`src/rtl/alarm_setter_if.sv`:
```
// ============================================================================
// Module      : alarm_setter_if
// Description : Alarm-settings bus between the alarm setter and its consumers.
// Revision    : 1.0  initial release
// ============================================================================
`default_nettype none

interface alarm_setter_if;
    logic       set_alarm;
    logic [6:0] set_minutes;
    logic [5:0] set_hours;
    logic       editing;
    logic       edit_field;
    logic [6:0] edit_minutes;
    logic [5:0] edit_hours;

    modport master (
        output set_alarm, set_minutes, set_hours,
        output editing, edit_field, edit_minutes, edit_hours
    );

    modport slave (
        input set_alarm, set_minutes, set_hours,
        input editing, edit_field, edit_minutes, edit_hours
    );
endinterface

`default_nettype wire

```
`src/rtl/alarm_setter.sv`:
```
// ============================================================================
// Module      : alarm_setter
// Description : Two-button alarm editor: sync, debounce, hours/minutes edit FSM,
//               edit timeout and single-cycle commit strobe.
// Revision    : 1.0  initial release
// ============================================================================
`default_nettype none

module alarm_setter #(
    parameter int DEBOUNCE_CYCLES = 1000000,
    parameter int TIMEOUT_CYCLES  = 500000000
) (
    input  logic           clk,
    input  logic           rst,
    input  logic           btn_mode,
    input  logic           btn_inc,
    alarm_setter_if.master alarm
);

    localparam int DB_W  = (DEBOUNCE_CYCLES > 1) ? $clog2(DEBOUNCE_CYCLES) : 1;
    localparam int TMO_W = (TIMEOUT_CYCLES  > 1) ? $clog2(TIMEOUT_CYCLES)  : 1;

    localparam logic [DB_W-1:0]  c_db_last  = DB_W'(DEBOUNCE_CYCLES - 1);
    localparam logic [TMO_W-1:0] c_tmo_last = TMO_W'(TIMEOUT_CYCLES - 1);

    localparam logic [1:0] c_st_idle    = 2'd0;
    localparam logic [1:0] c_st_hours   = 2'd1;
    localparam logic [1:0] c_st_minutes = 2'd2;
    localparam logic [1:0] c_st_commit  = 2'd3;

    logic [1:0] w_btn_raw;
    logic [1:0] w_press;

    assign w_btn_raw = {btn_inc, btn_mode};

    for (genvar b = 0; b < 2; b++) begin : g_btn
        logic            r_sync1;
        logic            r_sync2;
        logic            r_level;
        logic            r_press;
        logic [DB_W-1:0] r_cnt;

        always_ff @(posedge clk or negedge rst) begin
            if (!rst) begin
                r_sync1 <= 1'b0;
                r_sync2 <= 1'b0;
                r_level <= 1'b0;
                r_press <= 1'b0;
                r_cnt   <= '0;
            end else begin
                r_sync1 <= w_btn_raw[b];
                r_sync2 <= r_sync1;
                r_press <= 1'b0;
                if (r_sync2 == r_level) begin
                    r_cnt <= '0;
                end else if (r_cnt == c_db_last) begin
                    // Level flips; only the rising flip is a press event.
                    r_level <= r_sync2;
                    r_press <= r_sync2;
                    r_cnt   <= '0;
                end else begin
                    r_cnt <= r_cnt + DB_W'(1);
                end
            end
        end

        assign w_press[b] = r_press;
    end

    logic w_mode;
    logic w_inc;
    assign w_mode = w_press[0];
    assign w_inc  = w_press[1] & ~w_press[0];

    logic [1:0]       r_state;
    logic [1:0]       w_state_nxt;
    logic [TMO_W-1:0] r_tmo;
    logic             w_tmo_done;
    logic             w_in_edit;
    logic             w_nxt_edit;

    logic       r_set_alarm;
    logic [6:0] r_set_minutes;
    logic [5:0] r_set_hours;
    logic       r_editing;
    logic       r_edit_field;
    logic [6:0] r_edit_minutes;
    logic [5:0] r_edit_hours;

    assign w_tmo_done = (r_tmo == c_tmo_last);
    assign w_in_edit  = (r_state == c_st_hours) || (r_state == c_st_minutes);
    assign w_nxt_edit = (w_state_nxt == c_st_hours) || (w_state_nxt == c_st_minutes);

    always_comb begin
        w_state_nxt = r_state;
        case (r_state)
            c_st_idle: begin
                if (w_mode) w_state_nxt = c_st_hours;
            end
            c_st_hours: begin
                if (w_mode)                  w_state_nxt = c_st_minutes;
                else if (!w_inc && w_tmo_done) w_state_nxt = c_st_idle;
            end
            c_st_minutes: begin
                if (w_mode)                  w_state_nxt = c_st_commit;
                else if (!w_inc && w_tmo_done) w_state_nxt = c_st_idle;
            end
            default: w_state_nxt = c_st_idle;
        endcase
    end

    always_ff @(posedge clk or negedge rst) begin
        if (!rst) begin
            r_state        <= c_st_idle;
            r_tmo          <= '0;
            r_set_alarm    <= 1'b0;
            r_set_minutes  <= '0;
            r_set_hours    <= '0;
            r_editing      <= 1'b0;
            r_edit_field   <= 1'b0;
            r_edit_minutes <= '0;
            r_edit_hours   <= '0;
        end else begin
            r_state      <= w_state_nxt;
            r_editing    <= w_nxt_edit;
            r_edit_field <= (w_state_nxt == c_st_minutes);
            r_set_alarm  <= (w_state_nxt == c_st_commit);

            // Counter runs only while staying in an edit state with no event.
            if (w_in_edit && w_nxt_edit && !w_mode && !w_inc)
                r_tmo <= r_tmo + TMO_W'(1);
            else
                r_tmo <= '0;

            if (r_state == c_st_idle && w_mode) begin
                r_edit_hours   <= r_set_hours;
                r_edit_minutes <= r_set_minutes;
            end
            if (r_state == c_st_hours && w_inc)
                r_edit_hours <= (r_edit_hours == 6'd23) ? 6'd0 : r_edit_hours + 6'd1;
            if (r_state == c_st_minutes && w_inc)
                r_edit_minutes <= (r_edit_minutes == 7'd59) ? 7'd0 : r_edit_minutes + 7'd1;
            if (r_state == c_st_minutes && w_mode) begin
                r_set_hours   <= r_edit_hours;
                r_set_minutes <= r_edit_minutes;
            end
        end
    end

    assign alarm.set_alarm    = r_set_alarm;
    assign alarm.set_minutes  = r_set_minutes;
    assign alarm.set_hours    = r_set_hours;
    assign alarm.editing      = r_editing;
    assign alarm.edit_field   = r_edit_field;
    assign alarm.edit_minutes = r_edit_minutes;
    assign alarm.edit_hours   = r_edit_hours;

endmodule

`default_nettype wire

```
`src/flat_wrapper.sv`:
```
// flat-port wrapper written by rule: the top's interface ports become plain ports
module alarm_setter_flat 
#(
    parameter int DEBOUNCE_CYCLES = 1000000,
    parameter int TIMEOUT_CYCLES  = 500000000
)
  (clk, rst, btn_mode, btn_inc, alarm_set_alarm, alarm_set_minutes, alarm_set_hours, alarm_editing, alarm_edit_field, alarm_edit_minutes, alarm_edit_hours);
  alarm_setter_if alarm_i ();
  input  logic clk;
  input  logic rst;
  input  logic btn_mode;
  input  logic btn_inc;
  output wire logic [$bits(alarm_i.set_alarm)-1:0] alarm_set_alarm;
  output wire logic [$bits(alarm_i.set_minutes)-1:0] alarm_set_minutes;
  output wire logic [$bits(alarm_i.set_hours)-1:0] alarm_set_hours;
  output wire logic [$bits(alarm_i.editing)-1:0] alarm_editing;
  output wire logic [$bits(alarm_i.edit_field)-1:0] alarm_edit_field;
  output wire logic [$bits(alarm_i.edit_minutes)-1:0] alarm_edit_minutes;
  output wire logic [$bits(alarm_i.edit_hours)-1:0] alarm_edit_hours;
  assign alarm_set_alarm = alarm_i.set_alarm;
  assign alarm_set_minutes = alarm_i.set_minutes;
  assign alarm_set_hours = alarm_i.set_hours;
  assign alarm_editing = alarm_i.editing;
  assign alarm_edit_field = alarm_i.edit_field;
  assign alarm_edit_minutes = alarm_i.edit_minutes;
  assign alarm_edit_hours = alarm_i.edit_hours;
  alarm_setter #(.DEBOUNCE_CYCLES(DEBOUNCE_CYCLES), .TIMEOUT_CYCLES(TIMEOUT_CYCLES)) u_core (.clk(clk), .rst(rst), .btn_mode(btn_mode), .btn_inc(btn_inc), .alarm(alarm_i));
endmodule
```
`config.mk`:
```
export PLATFORM = ihp-sg13g2
export DESIGN_NAME = alarm_setter_flat
export DESIGN_NICKNAME = d
export VERILOG_FILES = /design/src/rtl/alarm_setter_if.sv /design/src/rtl/alarm_setter.sv /design/src/flat_wrapper.sv
export SDC_FILE = /design/constraint.sdc
export NUM_CORES = 1
export LEC_CHECK = 0
export BUFFER_PORTS_ARGS = -buffer_cell sg13g2_buf_2
export CAP_MARGIN = 30
export CORE_MARGIN = 20
export CORE_UTILIZATION = 55
export CTS_BUF_LIST = sg13g2_buf_8
export CTS_CLUSTER_SIZE = 6
export DETAILED_ROUTE_END_ITERATION = 12
export PLACE_DENSITY = 0.89
export SLEW_MARGIN = 20
export SYNTH_ARGS = -nofsm -noshare
export SYNTH_HDL_FRONTEND = slang
export SYNTH_SLANG_ARGS = --single-unit
```
`constraint.sdc`:
```
create_clock -name clk -period 1.2 [get_ports clk]
set_input_delay 0.06 -clock clk [delete_from_list [all_inputs] [get_ports clk]]
set_output_delay 0.06 -clock clk [all_outputs]
set_load 0.02 [all_outputs]
```
==> flow_summary.toml, run 1 <==
[routing]
totalWireLength_mm = 16.5
num_vias = 4193
detail_routed_via_count_per_cell = 6.36
drt_iter0_markers = 219
routed_wl_per_cell_um = 25.1
drt.antenna.violating_nets = 0
drt_first_pass_iters = 5
drc = 0

[global_route]
grt_max_degree = 17
grt_pass1_wl_mm = 24.4
groute.layer.metal3.usage_pct = 9.83
globalRoute.busiestLayer = "Metal2"
grtUsagemetal2_pct = 20.2
number_of_global_route_vias_before_repair = 3906
antenna_violations_before_repair = 0
globalRoutemetal4Util_pct = 0
groute.usage.overall_pct = 7.19
grt_overflow = 0

[floorplan]
boundaryPins = 33
core_region_area_um2 = 16200
die_w_um = 171
die_height_um = 171
tap_cells = 0
initial_utilization_pct = 57.8
design.die.area_um2 = 29100
num_rows = 33

[sta]
setup_viol = 40
holdWs_ns = 0.0958
post-route-worst-setup-slack_ns = -0.109
final_period_minus_worst_setup_slack_ns = 1.31
maxSlewViolCount = 0
max_slew.worst_pin.slew_ns = 0.305
max_clock_freq_mhz = 764
max_slew_margin_pct = 87.8
fanout_violations = 1
timing.final.hold_violations = 0
worst_clock_skew_ns = 0.00371
layout_worst_path_cycle_share_pct = 109
grt_setup_unrepaired = "yes"

[final_layout]
layout.filler_cells = 681
post_layout_nonfiller_instances = 659
diodes = 0
final_net_count = 661
drive_gt1_share_pct = 19.4
area_growth_pct = 18.1

[critical_path]
timing.critical_path.from_type = "register"
criticalPathCategory = "reg -> reg"
end_kind = "register"
r2r_slack_ns = -0.11
launch_point_of_the_worst_reg_to_reg_path = "u_core.g_btn[0].r_cnt[1]"
timing.reg2reg.worst_path_depth = 8
endpoint_of_the_most_critical_register_to_register_path = "u_core.g_btn[0].r_cnt[14]"
critPathArrivalTime_ns = 1.40
cp_data_required_time_ns = 1.29
crit_path_max_fanout = 7

[flow_run]
maximum_capacitance_violations = 0

[clock_network]
htreeDepth = 4
clock-root-buffer = "buf_8"
tritoncts = "done"
clock_sink_count = 108
cts-buffers-inserted = 17
cts.clk_slew.worst_paths_ns = 0.03
clockBufferDepth = 2
clock_latency_ns = 0.23

[place]
portBuffers = 32
gp_congestion = 0.472
detailedPlacementHpwl_mm = 10.8
preCtsSetupSlack_ns = -0.0977
dp_cells = 605

[pwr]
leakagePower_nw = 400
p_per_area_nw_per_um2 = 621
power.total_mw = 6.88
max-vdd-ir-drop_uv = 4830

[logic_synthesis]
post-synth-top-count-cell = "dfrbpq_1"
synth_seq_cells = 108
nets_in_the_synthesized_netlist = 520
synth_largest_area_cell = "dfrbpq_1"
yosysWarningCount = 1
synthDistinctLibCells = 29
ys.flop_type = "dfrbpq_1"
synth-seq-area-share_pct = 56.4
synthCells = 516
postSynthAreaPerCell_um2 = 18.2
post-synth-top-area-fraction_pct = 56.4
ys_top_cells_by_count = "dfrbpq_1, nor2_1, xor2_1, nand2_1, nand4_1"
ranking_of_synthesized_cells_by_area = "dfrbpq_1, xor2_1, nor2_1"
synthesis.area_um2 = 9370

[status]
violated_checks = "max-fanout violations, negative setup slack"
status = "finished with violations"

[min_path]
hp-class = "in -> async"
## per-layer routing
metal	wire length [um]	vias to the layer above
Metal4	1060	2
Metal5	12	-
Metal1	-	2096
Metal2	9410	1896
Metal3	6050	199
## cells by family after synthesis
logic type,share of synthesized area (%)
simple gates,23.5
flops,56.4
xor+xnor,10.4
buf+inv,4.03
compound gates,3.17
mux,2.52
## final cells by class
type	instances	area, um2	area share (%)
Sequential cell	108	5310	47.9
Clock inverter	4	21.8	0.197
Timing Repair Buffer	147	1330	12.0
Clock buffer	17	401	3.62
Multi-Input combinational cell	359	3880	35.0
Inverter	24	131	1.18
## worst max-delay path, stage by stage (launching register included)
cell and delay (ns):
dfrbpq_2 0.21, nand4_1 0.16, buf_1 0.12, nor3_2 0.15
buf_8 0.13, buf_8 0.07, nand3_1 0.11, xnor2_1 0.14
nor2_1 0.09
## flip-flops by register name, indices dropped and copies added (netlist names), 2 cells and up
name	flops
u_core.g_btn.r_cnt	40
u_core.r_tmo	29
u_core.alarm.edit_minutes	7
u_core.alarm.set_minutes	7
u_core.alarm.edit_hours	6
u_core.alarm.set_hours	6
u_core.g_btn.r_level	2
u_core.g_btn.r_press	2
u_core.g_btn.r_sync1	2
u_core.g_btn.r_sync2	2
u_core.r_state	2
## power breakdown
group          total (mW)  switching [mW]  internal (mW)
clock                1.86           0.817           1.04
combinational       0.114          0.0792         0.0351
sequential           4.90          0.0117           4.89
total                6.88           0.908           5.97
## through the flow
| step | setup TNS [ns] | util, % | instance area (um2) |
|---|---|---|---|
| 4_1_cts | -0.0819 | 65.4 | 10600 |
| 3_3_place_gp | 0 | 61.9 | 10000 |
| 3_5_place_dp | -0.284 | 61.9 | 10000 |
| 6_report | -2.09 | 68.2 | 11100 |
| 5_1_grt | -6.79 | 68.2 | 11100 |
| 2_1_floorplan | -0.325 | - | 9390 |
## cell usage in the layout, fill, tap and decap left out, types with 2 or more instances in the layout
cell type / count
nor4_2: 2
and2_1: 8
nand3b_1: 5
inv_1: 28
nor3_2: 6
buf_2: 48
or2_1: 4
nor2_1: 59
nor4_1: 8
buf_1: 86
nor3_1: 5
dfrbpq_2: 10
dlygate4sd3_1: 2
nand2_2: 7
or3_1: 2
xor2_1: 44
o21ai_1: 19
nand3_1: 25
and4_1: 9
mux2_1: 13
a21oi_1: 7
and3_1: 4
a21o_1: 3
nand2b_1: 10
nor2_2: 25
buf_4: 2
nand4_1: 30
xnor2_1: 23
nand2_1: 36
buf_8: 26
dfrbpq_1: 98
nor2b_1: 2
## worst max-delay path by stage
| stage | startpoint | slack (ns) | to |
|---|---|---|---|
| 2_1_floorplan | u_core.r_tmo[0] | -0.03 | u_core.r_tmo[25] |
| 3_3_place_gp | u_core.r_tmo[3] | 0.02 | u_core.r_tmo[17] |
| 3_5_place_dp | u_core.r_tmo[7] | -0.1 | u_core.r_tmo[23] |
| 4_1_cts | u_core.r_tmo[1] | -0.04 | u_core.r_tmo[23] |
| 5_1_grt | u_core.g_btn[0].r_cnt[1] | -0.23 | u_core.g_btn[0].r_cnt[14] |
| 6_report | u_core.g_btn[0].r_cnt[1] | -0.11 | u_core.g_btn[0].r_cnt[14] |
## repair_timing
item | CTS | global route
gates resized for setup | 8 | 68
hold buffers | 2 | 0
pin swaps | 8 | 38
hold endpoints to repair | 2 | 0
setup endpoints to repair | 14 | 67
setup buffers | 9 | 24
Power figures use the tool's default switching activity.
==> inputs of run 2 (changes only) <==
PLACE_DENSITY = 0.86   (was 0.89)
clock period = 1.4 ns   (was 1.2 ns; I/O delays follow)
==> flow_summary.toml, run 2 (synthesis results as in run 1) <==
[flow_run]
maximum_capacitance_violations = 0

[critical_path]
end_kind = "register"
cp-startpoint = "u_core.r_tmo[1]"
timing.critical_path.from_type = "register"
criticalPathCategory = "reg -> reg"
cp_data_required_time_ns = 1.50
timing.reg2reg.worst_path_depth = 7
crit_path_max_fanout = 8
critPathArrivalTime_ns = 1.43
launch_point_of_the_worst_reg_to_reg_path = "u_core.r_tmo[1]"

[floorplan]
core_region_area_um2 = 16200
die_height_um = 171
design.die.area_um2 = 29100
boundaryPins = 33
initial_utilization_pct = 57.8
die_w_um = 171
num_rows = 33
tap_cells = 0

[pwr]
share_comb_of_total_power_pct = 1.4
max-vdd-ir-drop_uv = 6090
intPower_mw = 5.11
p_per_area_nw_per_um2 = 569
power.sequential.fraction_pct = 71.6
clkPwrFrac_pct = 27.0
sw_frac_of_total_pct = 13.0
leakagePower_nw = 430
p_sw_mw = 0.762

[clock_network]
cts-buffers-inserted = 17
htreeDepth = 4
clockBufferDepth = 2
cts.clk_slew.worst_paths_ns = 0.03
clock_latency_ns = 0.23
clock-root-buffer = "buf_8"
clock_sink_count = 108
tritoncts = "done"

[global_route]
grt_overflow = 0
grt_pass1_wl_mm = 22.7
number_of_global_route_vias_before_repair = 3810
grt_max_degree = 17
antenna_violations_before_repair = 0
groute.usage.overall_pct = 6.61

[routing]
drt.antenna.violating_nets = 0
drc = 0
detailroute.wirelength.metal3_mm = 5.38
metal4_wirelength_um = 447
totalWireLength_mm = 13.6
metal2Wirelength_mm = 7.72
drt_first_pass_iters = 4
drt_iter0_markers = 153
num_vias = 3781
maxUsedRoutingLayer = "Metal5"
detail_routed_via_count_per_cell = 6.26
routed_wl_per_cell_um = 22.5

[final_layout]
largest_register_ff_count = 40
drive_gt1_share_pct = 9.27
largest_registers = "u_core.g_btn.r_cnt: 40 flops, u_core.r_tmo: 29 flops"
layout.filler_cells = 757
final_cell_area_um2 = 10300
diodes = 0
final_common_cell = "dfrbpq_1"
most-common-layout-cells = "dfrbpq_1, nor2_1, buf_1"
max_flop_register = "u_core.g_btn.r_cnt"
layout.core_utilization_pct = 63.5
final_net_count = 606
area_growth_pct = 9.97

[place]
portBuffers = 32
detailedPlacementHpwl_mm = 10.3
gp_congestion = 0.472
postPlaceCellArea_um2 = 9790

[min_path]
hp-class = "in -> async"

[sta]
maxSlewViolCount = 0
layout_worst_path_cycle_share_pct = 95.0
fin_tns_setup_ns = 0
max_clock_freq_mhz = 752
max_slew.worst_pin.slew_ns = 0.305
worst_clock_skew_ns = 0.00479
final_period_minus_worst_setup_slack_ns = 1.33
grt_setup_unrepaired = "no"
fanout_violations = 1
max_slew_margin_pct = 87.8
setup_viol = 0
timing.final.hold_violations = 0

[status]
violated_checks = "max-fanout violations"
status = "finished with violations"
## run 2: changes by cell type in the layout (fill, tap and decap cells not counted), sizes merged
cell	previous run	this run
buf	162	107
## run 2: power by group through the flow
stage / Clock, mW / Combinational, mW / Sequential, mW
2_1_floorplan: 0 / 0.0208 / 4.24
3_3_place_gp: 0 / 0.0777 / 4.24
3_5_place_dp: 0 / 0.0819 / 4.24
4_1_cts: 1.63 / 0.0857 / 4.20
5_1_grt: 1.74 / 0.0934 / 4.20
6_report: 1.59 / 0.0841 / 4.20
## run 2: critical path, stage by stage, from the launching register on
cell and delay (ns):
dfrbpq_1 0.22, nand4_1 0.14, buf_4 0.12, nor4_2 0.19, buf_2 0.17, nand4_1 0.16
xor2_1 0.13, nor2_1 0.08
## run 2: final timing paths
path / end / slack, ns
hold reg to reg: u_core.g_btn[1].r_sync2 / 0.19
min in group clk: u_core.g_btn[1].r_sync2 / 0.19
setup reg to reg: u_core.r_tmo[21] / 0.07
hold / removal: u_core.g_btn[1].r_cnt[4] / 0.08
setup / recovery: u_core.r_tmo[21] / 0.07
max in group asynchronous: u_core.alarm.edit_hours[4] / 0.80
## run 2: repair_timing
action,in CTS,in global routing
hold buffers,2,0
setup buffers,2,4
resized for setup,0,3
pin swaps,0,2
setup endpoints to repair,1,31
hold endpoints to repair,2,0
## run 2: metrics by stage
step | setup slack [ns] | cells | total power, mW | hold slack [ns]
6_report | 0.0697 | 604 | 5.87 | 0.0794
2_1_floorplan | 0.151 | 516 | 4.26 | 0.102
3_5_place_dp | 0.00329 | 575 | 4.32 | 0.162
4_1_cts | 0.00912 | 600 | 5.91 | 0.0663
5_1_grt | 0.00521 | 604 | 6.03 | 0.0628
3_3_place_gp | 0.111 | 575 | 4.32 | 0.161
## run 2: layout make-up
type | count | area, um2 | share of cell area (%)
clock buffer | 17 | 401 | 3.89
clock inverter | 4 | 21.8 | 0.211
inverter | 24 | 131 | 1.27
multi-input combinational | 359 | 3710 | 35.9
sequential | 108 | 5290 | 51.3
timing repair buffer | 92 | 758 | 7.36
## run 2: layer usage
layer   global-route usage, %  up-vias
Metal5                      0        -
Metal4                 0.0316        3
Metal3                   9.17       88
Metal2                   18.3     1697
Metal1                      -     1993
==> inputs of run 3 (changes only) <==
CORE_MARGIN = 25   (was 20)
==> flow_summary.toml, run 3 (synthesis results as in run 1) <==
[place]
gp_congestion = 0.490
portBuffers = 32
detailedPlacementHpwl_mm = 10.6
dp_cells = 575

[final_layout]
final_net_count = 604
diodes = 0
drive_gt1_share_pct = 9.63
most-common-layout-cells = "dfrbpq_1, nor2_1, buf_1"
largest_registers = "u_core.g_btn.r_cnt: 40 flops, u_core.r_tmo: 29 flops"
post_layout_nonfiller_instances = 602
largest_register_ff_count = 40
max_flop_register = "u_core.g_btn.r_cnt"
final_common_cell = "dfrbpq_1"
area_growth_pct = 9.97

[routing]
drt_first_pass_iters = 4
drc = 0
num_vias = 3739
totalWireLength_mm = 14.1
detail_routed_via_count_per_cell = 6.21
drt.antenna.violating_nets = 0
routed_wl_per_cell_um = 23.4
drt_iter0_markers = 178

[flow_run]
maximum_capacitance_violations = 0

[floorplan]
die_height_um = 181
design.die.area_um2 = 32600
num_rows = 34
core_region_area_um2 = 16700
die_w_um = 181
initial_utilization_pct = 56.1
tap_cells = 0
boundaryPins = 33

[clock_network]
tritoncts = "done"
cts.clk_slew.worst_paths_ns = 0.03
clock_sink_count = 108
clockBufferDepth = 2
clock_latency_ns = 0.23
cts-buffers-inserted = 17
htreeDepth = 4
clock-root-buffer = "buf_8"

[min_path]
hp-class = "in -> async"

[sta]
maxSlewViolCount = 0
setup_viol = 0
max_slew_margin_pct = 86.6
layout_worst_path_cycle_share_pct = 94.7
final_period_minus_worst_setup_slack_ns = 1.33
timing.final.hold_violations = 0
max_slew.worst_pin.slew_ns = 0.335
worst_clock_skew_ns = 0.0123
fanout_violations = 1
max_clock_freq_mhz = 754

[global_route]
grt_overflow = 0
groute.usage.overall_pct = 5.98
grtUsagemetal2_pct = 16.5
number_of_global_route_vias_before_repair = 3783
globalRoute.busiestLayer = "Metal2"
antenna_violations_before_repair = 0
grt_pass1_wl_mm = 23.5
groute.layer.metal3.usage_pct = 8.34
grt_max_degree = 17
globalRoutemetal4Util_pct = 0

[pwr]
clkPwrFrac_pct = 27.1
share_comb_of_total_power_pct = 1.5
leakagePower_nw = 461
sw_frac_of_total_pct = 13.1
intPower_mw = 5.11
power.sequential.fraction_pct = 71.5
p_sw_mw = 0.768
p_per_area_nw_per_um2 = 570
power.total_mw = 5.88
max-vdd-ir-drop_uv = 4180

[critical_path]
end_kind = "register"
criticalPathCategory = "reg -> reg"
timing.critical_path.from_type = "register"
crit_path_max_fanout = 7
critPathArrivalTime_ns = 1.43
cp_data_required_time_ns = 1.50

[status]
violated_checks = "max-fanout violations"
status = "finished with violations"
## run 3: layout make-up
class,instances,area [um2]
Inverter,24,131
Fill cell,800,6410
Clock buffer,17,401
Multi-Input combinational cell,359,3710
Sequential cell,108,5290
Timing Repair Buffer,90,751
Clock inverter,4,21.8
## run 3: power groups by stage
stage	logic, mW	clock network (mW)	registers, mW
2_1_floorplan	0.0208	0	4.24
3_3_place_gp	0.0796	0	4.24
3_5_place_dp	0.0830	0	4.24
4_1_cts	0.0868	1.62	4.20
5_1_grt	0.0960	1.73	4.20
6_report	0.0855	1.59	4.20
## run 3: routing by layer
metal | up-vias | routed length, um | share of wire [%]
Metal1 | 1983 | - | -
Metal2 | 1671 | 8240 | 59
Metal3 | 85 | 5420 | 39
Metal4 | 0 | 405 | 2.9
Metal5 | - | 0 | 0
## run 3: through the flow
step	hold WS (ns)	area (um2)	util, %	setup TNS [ns]	setup WS [ns]
6_report	0.172	10300	61.7	0	0.0737
5_1_grt	0.167	10300	61.7	-0.0345	-0.0180
4_1_cts	0.172	10300	61.4	0	0.0285
3_5_place_dp	0.162	9810	58.7	0	0.0541
3_3_place_gp	0.162	9810	58.7	0	0.130
2_1_floorplan	0.102	9370	-	0	0.151
## run 3: timing repair
action,CTS,global route
setup buffers,0,4
hold buffers,2,0
resized for setup,0,2
hold endpoints to repair,2,0
setup endpoints to repair,0,16
## run 3: path summary, 6_finish.rpt
path                            cells past startpoint                   endpoint  slack [ns]                startpoint
worst max-delay path                                6  u_core.g_btn[1].r_cnt[15]        0.07  u_core.g_btn[1].r_cnt[1]
worst min-delay path                                2    u_core.g_btn[1].r_press        0.17                       rst
worst max register to register                      6  u_core.g_btn[1].r_cnt[15]        0.07  u_core.g_btn[1].r_cnt[1]
worst min register to register                      0    u_core.g_btn[0].r_sync2        0.19   u_core.g_btn[0].r_sync1
max in group asynchronous                           3  u_core.alarm.set_hours[2]        0.85                       rst
min in group clk                                    0    u_core.g_btn[0].r_sync2        0.19   u_core.g_btn[0].r_sync1
## run 3: critical path: stages, from the launching register on
cell and delay (ns):
dfrbpq_1 0.22, nand4_1 0.22, nor3_1 0.17, buf_1 0.18
nand4_1 0.18, xor2_1 0.14, nor2_1 0.08
